==> src/rtl/fifo_rd_adapter_if.sv <==
// Read-side handshake bundle: FIFO read port plus the downstream valid/ready stream.
// The master modport is the adapter; the slave modport is the FIFO/consumer environment.
interface fifo_rd_adapter_if #(
    parameter int DATA_SIZE = 8,
    parameter int CNT_W     = 16
);
    logic                 rempty;
    logic [DATA_SIZE-1:0] rdata;
    logic                 rinc;
    logic [DATA_SIZE-1:0] m_data;
    logic                 m_valid;
    logic                 m_ready;
    logic [CNT_W-1:0]     rd_count;

    modport master (
        input  rempty, rdata, m_ready,
        output rinc, m_data, m_valid, rd_count
    );

    modport slave (
        output rempty, rdata, m_ready,
        input  rinc, m_data, m_valid, rd_count
    );
endinterface

==> src/rtl/fifo_rd_adapter.sv <==
// FIFO read-port drain into a registered 2-entry valid/ready stream (read clock domain).
// Optional delivered-word counter enabled by defining FIFO_RD_ADAPT_CNT_EN.
//
// state | meaning
// EMPTY | no word buffered, m_valid low
// ONE   | head holds the word on m_data
// TWO   | head + skid full, FIFO pops stall
module fifo_rd_adapter #(
    parameter int DATA_SIZE = 8,
    parameter int CNT_W     = 16
) (
    input  logic              rclk,
    input  logic              rrst,
    fifo_rd_adapter_if.master bus
);
    typedef enum logic [1:0] {
        EMPTY = 2'd0,
        ONE   = 2'd1,
        TWO   = 2'd2
    } state_t;

    state_t               state, state_nxt;
    logic [DATA_SIZE-1:0] head, head_nxt;
    logic [DATA_SIZE-1:0] skid, skid_nxt;
    logic                 valid_q;
    logic                 push;
    logic                 pop;

    // Pop strobe sees only registered occupancy and rempty, never m_ready.
    assign push = !rrst && !bus.rempty && (state != TWO);
    assign pop  = valid_q && bus.m_ready;

    always_comb begin
        state_nxt = state;
        head_nxt  = head;
        skid_nxt  = skid;
        case (state)
            EMPTY: begin
                if (push) begin
                    state_nxt = ONE;
                    head_nxt  = bus.rdata;
                end
            end
            ONE: begin
                if (push && !pop) begin
                    state_nxt = TWO;
                    skid_nxt  = bus.rdata;
                end else if (push && pop) begin
                    head_nxt  = bus.rdata;
                end else if (pop) begin
                    state_nxt = EMPTY;
                end
            end
            TWO: begin
                if (pop) begin
                    state_nxt = ONE;
                    head_nxt  = skid;
                end
            end
            default: begin
                state_nxt = EMPTY;
            end
        endcase
    end

    // Dedicated valid flop so m_valid stays glitch-free across ONE<->TWO encoding changes.
    always_ff @(posedge rclk or posedge rrst) begin
        if (rrst) begin
            state   <= EMPTY;
            head    <= '0;
            skid    <= '0;
            valid_q <= 1'b0;
        end else begin
            state   <= state_nxt;
            head    <= head_nxt;
            skid    <= skid_nxt;
            valid_q <= (state_nxt != EMPTY);
        end
    end

    assign bus.rinc    = push;
    assign bus.m_valid = valid_q;
    assign bus.m_data  = head;

`ifdef FIFO_RD_ADAPT_CNT_EN
    logic [CNT_W-1:0] cnt;

    always_ff @(posedge rclk or posedge rrst) begin
        if (rrst) begin
            cnt <= '0;
        end else if (pop) begin
            cnt <= cnt + CNT_W'(1);
        end
    end

    assign bus.rd_count = cnt;
`else
    assign bus.rd_count = '0;
`endif
endmodule
==> src/flat_wrapper.sv <==
// flat-port wrapper written by rule: the top's interface ports become plain ports
module fifo_rd_adapter_flat 
#(
    parameter int DATA_SIZE = 8,
    parameter int CNT_W     = 16
)
  (rclk, rrst, bus_rempty, bus_rdata, bus_m_ready, bus_rinc, bus_m_data, bus_m_valid, bus_rd_count);
  fifo_rd_adapter_if #(.DATA_SIZE(DATA_SIZE), .CNT_W(CNT_W)) bus_i ();
  input  logic rclk;
  input  logic rrst;
  input wire logic [$bits(bus_i.rempty)-1:0] bus_rempty;
  input wire logic [$bits(bus_i.rdata)-1:0] bus_rdata;
  input wire logic [$bits(bus_i.m_ready)-1:0] bus_m_ready;
  output wire logic [$bits(bus_i.rinc)-1:0] bus_rinc;
  output wire logic [$bits(bus_i.m_data)-1:0] bus_m_data;
  output wire logic [$bits(bus_i.m_valid)-1:0] bus_m_valid;
  output wire logic [$bits(bus_i.rd_count)-1:0] bus_rd_count;
  assign bus_i.rempty = bus_rempty;
  assign bus_i.rdata = bus_rdata;
  assign bus_i.m_ready = bus_m_ready;
  assign bus_rinc = bus_i.rinc;
  assign bus_m_data = bus_i.m_data;
  assign bus_m_valid = bus_i.m_valid;
  assign bus_rd_count = bus_i.rd_count;
  fifo_rd_adapter #(.DATA_SIZE(DATA_SIZE), .CNT_W(CNT_W)) u_core (.rclk(rclk), .rrst(rrst), .bus(bus_i));
endmodule
==> config.mk <==
export PLATFORM = ihp-sg13g2
export DESIGN_NAME = fifo_rd_adapter_flat
export DESIGN_NICKNAME = d
export VERILOG_FILES = /design/src/rtl/fifo_rd_adapter_if.sv /design/src/rtl/fifo_rd_adapter.sv /design/src/flat_wrapper.sv
export SDC_FILE = /design/constraint.sdc
export NUM_CORES = 1
export LEC_CHECK = 0
export BUFFER_PORTS_ARGS = -buffer_cell sg13g2_buf_2
export CORE_MARGIN = 22
export CORE_UTILIZATION = 30
export CTS_CLUSTER_DIAMETER = 50
export DETAILED_ROUTE_END_ITERATION = 12
export PLACE_DENSITY = 0.65
export RECOVER_POWER = 25
export SLEW_MARGIN = 15
export SYNTH_ARGS = -nofsm -noshare
export SYNTH_HDL_FRONTEND = slang
export SYNTH_SLANG_ARGS = --single-unit
==> constraint.sdc <==
create_clock -name rclk -period 1 [get_ports rclk]
set_input_delay 0.2 -clock rclk [delete_from_list [all_inputs] [get_ports rclk]]
set_output_delay 0.2 -clock rclk [all_outputs]
set_load 0.01 [all_outputs]
==> flow_summary.yaml, run 1 <==
floorplanning:
  core-area_sq_um: 5380
  nWellTaps: 0
  num_rows: 19
  die_w_um: 119
  start_util: 0.314
  die_h_um: 119
  die_area_sq_um: 14200
  io_pins: 38
power_and_ir_drop:
  combinationalPowerShare: 0.265
  p_total_mw: 2.75
  seqPwrFrac: 0.608
  p_clk_frac: 0.127
  swShare: 0.208
  p_sw_mw: 0.571
  p_per_area_nw_per_um2: 1380
  power.leakage_nw: 221
  vdd_ir_drop_max_mv: 5.93
  p_int_mw: 2.18
finish:
  area_growth_pct: 18.1
  final_cell_mix: "21 x buf_2, 20 x mux2_1, 19 x dfrbpq_1"
  layout-drive-gt1-share: 0.321
  area.sequential_sq_um: 931
  fin_nets: 122
  num_antenna_cells: 0
  layout_commonest_cell: "buf_2"
  multi_input_area_sq_um: 604
  final_core_util: 0.370
  fillers: 344
detailed_routing:
  vias_per_cell: 5.38
  ant_nets: 0
  vias: 586
  drcViolationCount: 0
  wl_um: 3070
  first_pass_iters: 4
  wl_per_cell_um: 28.1
  drtIter0Drc: 29
placement:
  dp_hpwl_um: 2490
  gp_congestion: 0.569
  place_ws_ns: 0.0599
  place.port_buffers: 21
critical_path:
  r2r-start: "u_core.state[1]"
  rr_worst_depth: 4
  crit_cells: 4
  critPathArrivalTime_ns: 1.01
  rrSetupSlack_ns: 0.06
  cp_slowest_cell: "dfrbpq_1"
  cp_top_family: "flip-flops"
  critical_path_buf_inv_count: 1
  path_cells: "nor2b_2 > a22oi_1 > buf_8 > mux2_1"
  critPathMaxFanout: 8
  end_kind: "register"
  crit_required_ns: 1.07
  startpoint: "u_core.state[1]"
  critPathMaxStageDelay_ns: 0.23
  cp-start-kind: "register"
  timing.rr.end: "u_core.bus.m_data[4]"
  critical_path_class: "reg2reg"
run_status:
  status: "finished, final reports clean"
timing:
  tightestPinTransition_ns: 0.208
  min_period_ns: 0.937
  fmax_ghz: 1.07
  drv_slew: 0
  slew_headroom: 0.917
  finClkSkew_ns: 0.00218
  drv_fanout: 0
  setup_viol: 0
  rsz0062_at_grt: "false"
  fin_ws_ns: 0.0626
  fin_hold_ws_ns: 0.217
  setup_tns_ns: 0
  hold_viol: 0
  fin_crit_sh: 0.937
yosys:
  ys_ff_latch: 19
  syn_area_sq_um: 1690
  synth_warnings: 1
  avgSynthCellArea_sq_um: 21.4
  yosysUniqueCellTypes: 17
  synth.yosys.seq_area_share: 0.552
  netlist_instances: 79
grt:
  globalRouteTotalUtil: 0.0318
  grt_overflow_total: 0
  grt_first_pass_wirelength_um: 4670
  grt_pass1_vias: 691
  antenna_found_initial: 0
  grt_start_max_net_pins: 9
clocking:
  cts_root_buf: "buf_4"
  numCtsBuffers: 5
  tritoncts: "done"
  cts_max_path_buffers: 2
  clock_latency_ns: 0.18
  htree_levels: 2
  path_clk_slew_ns: 0.04
  clock_sinks: 19
  cts_setup_buffers: 0
min_path:
  whs_path_depth: 2
  worstHoldPathType: "in2reg"
  hp-start: "bus_rdata[4]"
  min_to: "u_core.skid[4]"
run:
  drv_cap: 0
## cell type report
class	instances	area share
Inverter	1	0.00273
Timing Repair Buffer	27	0.129
Clock inverter	1	0.00273
Multi-Input combinational cell	40	0.303
Sequential cell	19	0.467
Tie cell	16	0.0583
Clock buffer	5	0.0364
## cell usage after synthesis
master | n | share of area
mux2_2 | 4 | 0.047
inv_1 | 1 | 0.0032
tielo | 1 | 0.0043
nand3_1 | 1 | 0.0054
nor2_1 | 1 | 0.0043
o21ai_1 | 3 | 0.016
dfrbpq_1 | 19 | 0.55
mux2_1 | 20 | 0.22
nand2b_1 | 1 | 0.0054
nor3_2 | 1 | 0.0097
buf_4 | 2 | 0.017
nand2_1 | 3 | 0.013
and2_1 | 3 | 0.016
nor2b_2 | 1 | 0.0075
a22oi_1 | 1 | 0.0064
buf_1 | 16 | 0.069
xor2_1 | 1 | 0.0086
## metrics by stage
| stage | cells | cell area [sq um] |
|---|---|---|
| finish | 109 | 1990 |
| global route | 109 | 1990 |
| CTS | 109 | 1990 |
| detailed placement | 103 | 1910 |
| global placement | 103 | 1910 |
| floorplan | 94 | 1800 |
## worst max-delay path by stage
stage / end / slack, ns
2_1_floorplan: u_core.bus.m_data[0] / 0.17
3_3_place_gp: u_core.bus.m_data[1] / 0.07
3_5_place_dp: u_core.bus.m_data[4] / 0.06
4_1_cts: bus_rinc / 0.05
5_1_grt: u_core.bus.m_data[5] / 0.007
6_report: u_core.bus.m_data[4] / 0.06
## sequential cells by signal, indices dropped and copies added, names as in the netlist
signal / flops
u_core.state: 2
u_core.bus.m_valid: 1
u_core.bus.m_data: 8
u_core.skid: 8
## repair_timing
| action | in CTS | in global routing |
|---|---|---|
| resized for setup | 0 | 1 |
| endpoints found under the setup margin | 0 | 1 |
| hold buffers | 0 | 0 |
## power by group through the flow
stage	clock [mW]	combinational [mW]	sequential, mW
after floorplan	0	0.456	1.69
after global placement	0	0.720	1.69
after detailed placement	0	0.725	1.69
after CTS	0.362	0.737	1.68
after global routing	0.385	0.792	1.71
final	0.350	0.728	1.67
## logic make-up (layout without fill, tap and decap cells)
family / Yosys count / after routing / share of synthesized area
compound gates: 4 / 4 / 0.0226
xor+xnor: 1 / 1 / 0.00860
buf+inv: 19 / 34 / 0.0892
flops: 19 / 19 / 0.552
mux: 24 / 24 / 0.262
other cells: 1 / 16 / 0.00430
simple gates: 11 / 11 / 0.0613
## per-layer routing
metal   vias up  track usage  wire (um)
Metal5        -            0          0
Metal4        0            0         19
Metal2      268       0.0675       1370
Metal3        4       0.0604       1670
Metal1      314            -          -
No activity file was read; power rests on OpenSTA's default activity.
==> run 2, diff against run 1 <==
--- a/config.mk
+++ b/config.mk
@@ -5,12 +5,13 @@
 export SDC_FILE = /design/constraint.sdc
 export NUM_CORES = 1
 export LEC_CHECK = 0
+export ABC_AREA = 1
 export BUFFER_PORTS_ARGS = -buffer_cell sg13g2_buf_2
-export CORE_MARGIN = 22
-export CORE_UTILIZATION = 30
+export CORE_AREA = 22 22 85 88
 export CTS_CLUSTER_DIAMETER = 50
 export DETAILED_ROUTE_END_ITERATION = 12
-export PLACE_DENSITY = 0.65
+export DIE_AREA = 0 0 107 110
+export PLACE_DENSITY = 0.86
 export RECOVER_POWER = 25
 export SLEW_MARGIN = 15
 export SYNTH_ARGS = -nofsm -noshare
==> run 2 against run 1 <==
Compared with the run above:
- area after synthesis increased by 4.6%
- combinational power decreased by 8.2%
- highest routed layer unchanged
- final area increased by 2.5%
- clock power decreased by 27%
- critical endpoint is now bus_rinc
- core utilization increased by 14 points
- sequential power decreased by 4%
- total power decreased by 8.3%
- final cell count increased by 44%
- critical path depth unchanged
- wire length increased by 5.3%
==> flow_summary.yaml, run 2 <==
critical_path:
  crit_required_ns: 0.80
  rrSetupSlack_ns: 0.11
  cp-start-kind: "register"
  critical_path_class: "reg2out"
  critical_path_buf_inv_count: 2
  end_kind: "output pin"
  r2r-start: "u_core.state[0]"
  path_cells: "nand2_2 > inv_2 > nor2b_1 > buf_2"
  critPathArrivalTime_ns: 0.69
  cp_top_family: "flip-flops"
  cp_slowest_cell: "dfrbpq_1"
  timing.rr.end: "u_core.skid[0]"
  rr_worst_depth: 5
  critPathMaxFanout: 4
  critPathMaxStageDelay_ns: 0.23
timing:
  min_period_ns: 0.894
  drv_fanout: 0
  tightestPinTransition_ns: 0.215
  slew_headroom: 0.914
  fin_crit_sh: 0.894
  setup_viol: 0
  rsz0062_at_grt: "false"
  drv_slew: 0
  fmax_ghz: 1.12
  finClkSkew_ns: 0.00615
  setup_tns_ns: 0
  hold_viol: 0
  fin_hold_ws_ns: 0.197
placement:
  place.port_buffers: 21
  gp_congestion: 0.534
  dp_hpwl_um: 2760
detailed_routing:
  wl_per_cell_um: 20.6
  first_pass_iters: 4
  drcViolationCount: 0
  drtIter0Drc: 52
  ant_nets: 0
  wl_um: 3230
  vias_per_cell: 4.99
  vias: 784
finish:
  num_antenna_cells: 0
  area_growth_pct: 15.7
  final_cell_mix: "28 x nand2_1, 26 x buf_2, 19 x dfrbpq_1"
  final_core_util: 0.506
  fin_nets: 170
  layout_commonest_cell: "nand2_1"
  layout-drive-gt1-share: 0.223
  fillers: 242
clocking:
  cts_setup_buffers: 0
  clock_latency_ns: 0.19
  hold_buffers: 0
  cts_resized: 0
  path_clk_slew_ns: 0.06
  cts_root_buf: "buf_2"
  tritoncts: "done"
  htree_levels: 2
  numCtsBuffers: 5
  clock_sinks: 19
  cts_max_path_buffers: 2
yosys:
  yosysMostFrequentCell: "nand2_1"
  netlist_instances: 124
  synth.yosys.seq_area_share: 0.527
  synth_top_area_cell: "dfrbpq_1"
  syn_area_sq_um: 1770
  netlist_top_cells_count: "28 x nand2_1, 19 x dfrbpq_1, 17 x buf_1, 12 x inv_1, 10 x nor2_1"
  synth_warnings: 1
  avgSynthCellArea_sq_um: 14.2
  ys.flop_type: "dfrbpq_1"
  yosysUniqueCellTypes: 17
  ys_ff_latch: 19
  ys_top_cells_by_area: "dfrbpq_1 53%, nand2_1 12%, buf_1 7.0%"
  netlist.area_leader.share: 0.527
min_path:
  hp-start: "bus_rdata[5]"
  whs_path_depth: 3
  min_to: "u_core.skid[5]"
  worstHoldPathType: "in2reg"
floorplanning:
  start_util: 0.437
  die_w_um: 107
  nWellTaps: 0
  die_area_sq_um: 11800
  num_rows: 17
  io_pins: 38
  core-area_sq_um: 4040
  die_h_um: 110
power_and_ir_drop:
  vdd_ir_drop_max_mv: 8.79
  p_per_area_nw_per_um2: 1230
  p_total_mw: 2.52
  p_sw_mw: 0.648
  combinationalPowerShare: 0.265
  power.leakage_nw: 134
  seqPwrFrac: 0.634
  p_int_mw: 1.87
  swShare: 0.257
  p_clk_frac: 0.101
grt:
  antenna_found_initial: 0
  globalRouteTotalUtil: 0.0412
  grt_pass1_vias: 809
  grt_first_pass_wirelength_um: 5060
  grt_start_max_net_pins: 9
  grt_overflow_total: 0
run_status:
  status: "finished, final reports clean"
run:
  drv_cap: 0
==> run 2: cell type report <==
class | instances | area (sq um) | share of cell area
Sequential cell | 19 | 931 | 0.456
Clock inverter | 1 | 5.44 | 0.00266
Timing Repair Buffer | 30 | 256 | 0.125
Inverter | 14 | 83.5 | 0.0409
Tie cell | 16 | 116 | 0.0568
Multi-Input combinational cell | 72 | 606 | 0.297
Clock buffer | 5 | 45.4 | 0.0222
==> run 2: worst register-to-register path, stage by stage, from the launching register on <==
cell      delay, ns
dfrbpq_1       0.22
inv_4          0.04
a21oi_1        0.14
nand2_2        0.13
buf_2          0.14
o21ai_1        0.09
==> run 2: layer usage <==
metal   vias up  GRT usage  routed length, um
Metal1      436          -                  -
Metal4        0          0                 68
Metal3       10     0.0666               1500
Metal5        -          0                  0
Metal2      338      0.102               1670
==> run 2: through the flow <==
stage,setup WS (ns),std cells,cell area (sq um)
after detailed placement,0.0662,151,1990
after floorplan,0.232,139,1870
after global routing,0.0290,157,2040
after CTS,0.0955,157,2040
after global placement,0.101,151,1990
final,0.106,157,2040
==> run 2: cell families after synthesis <==
group                  synth area share
DFF                               0.527
and+or+nand+nor                   0.250
other                           0.00411
buffers and inverters             0.125
AOI/OAI and AO/OA                0.0935
==> run 2: worst max-delay path by stage <==
stage	from	end	cells after the start
detailed placement	rrst	u_core.skid[0]	5
global route	u_core.state[0]	u_core.skid[6]	6
floorplan	u_core.state[0]	u_core.bus.m_data[3]	7
global placement	rrst	u_core.skid[7]	6
CTS	u_core.state[0]	u_core.skid[0]	5
finish	u_core.state[1]	bus_rinc	4
==> run 2: power groups by stage <==
stage          Clock [mW]  Combinational, mW  Sequential, mW
2_1_floorplan           0              0.397            1.63
3_5_place_dp            0              0.672            1.62
3_3_place_gp            0              0.645            1.60
6_report            0.255              0.668            1.60
5_1_grt             0.289              0.767            1.62
4_1_cts             0.261              0.674            1.60
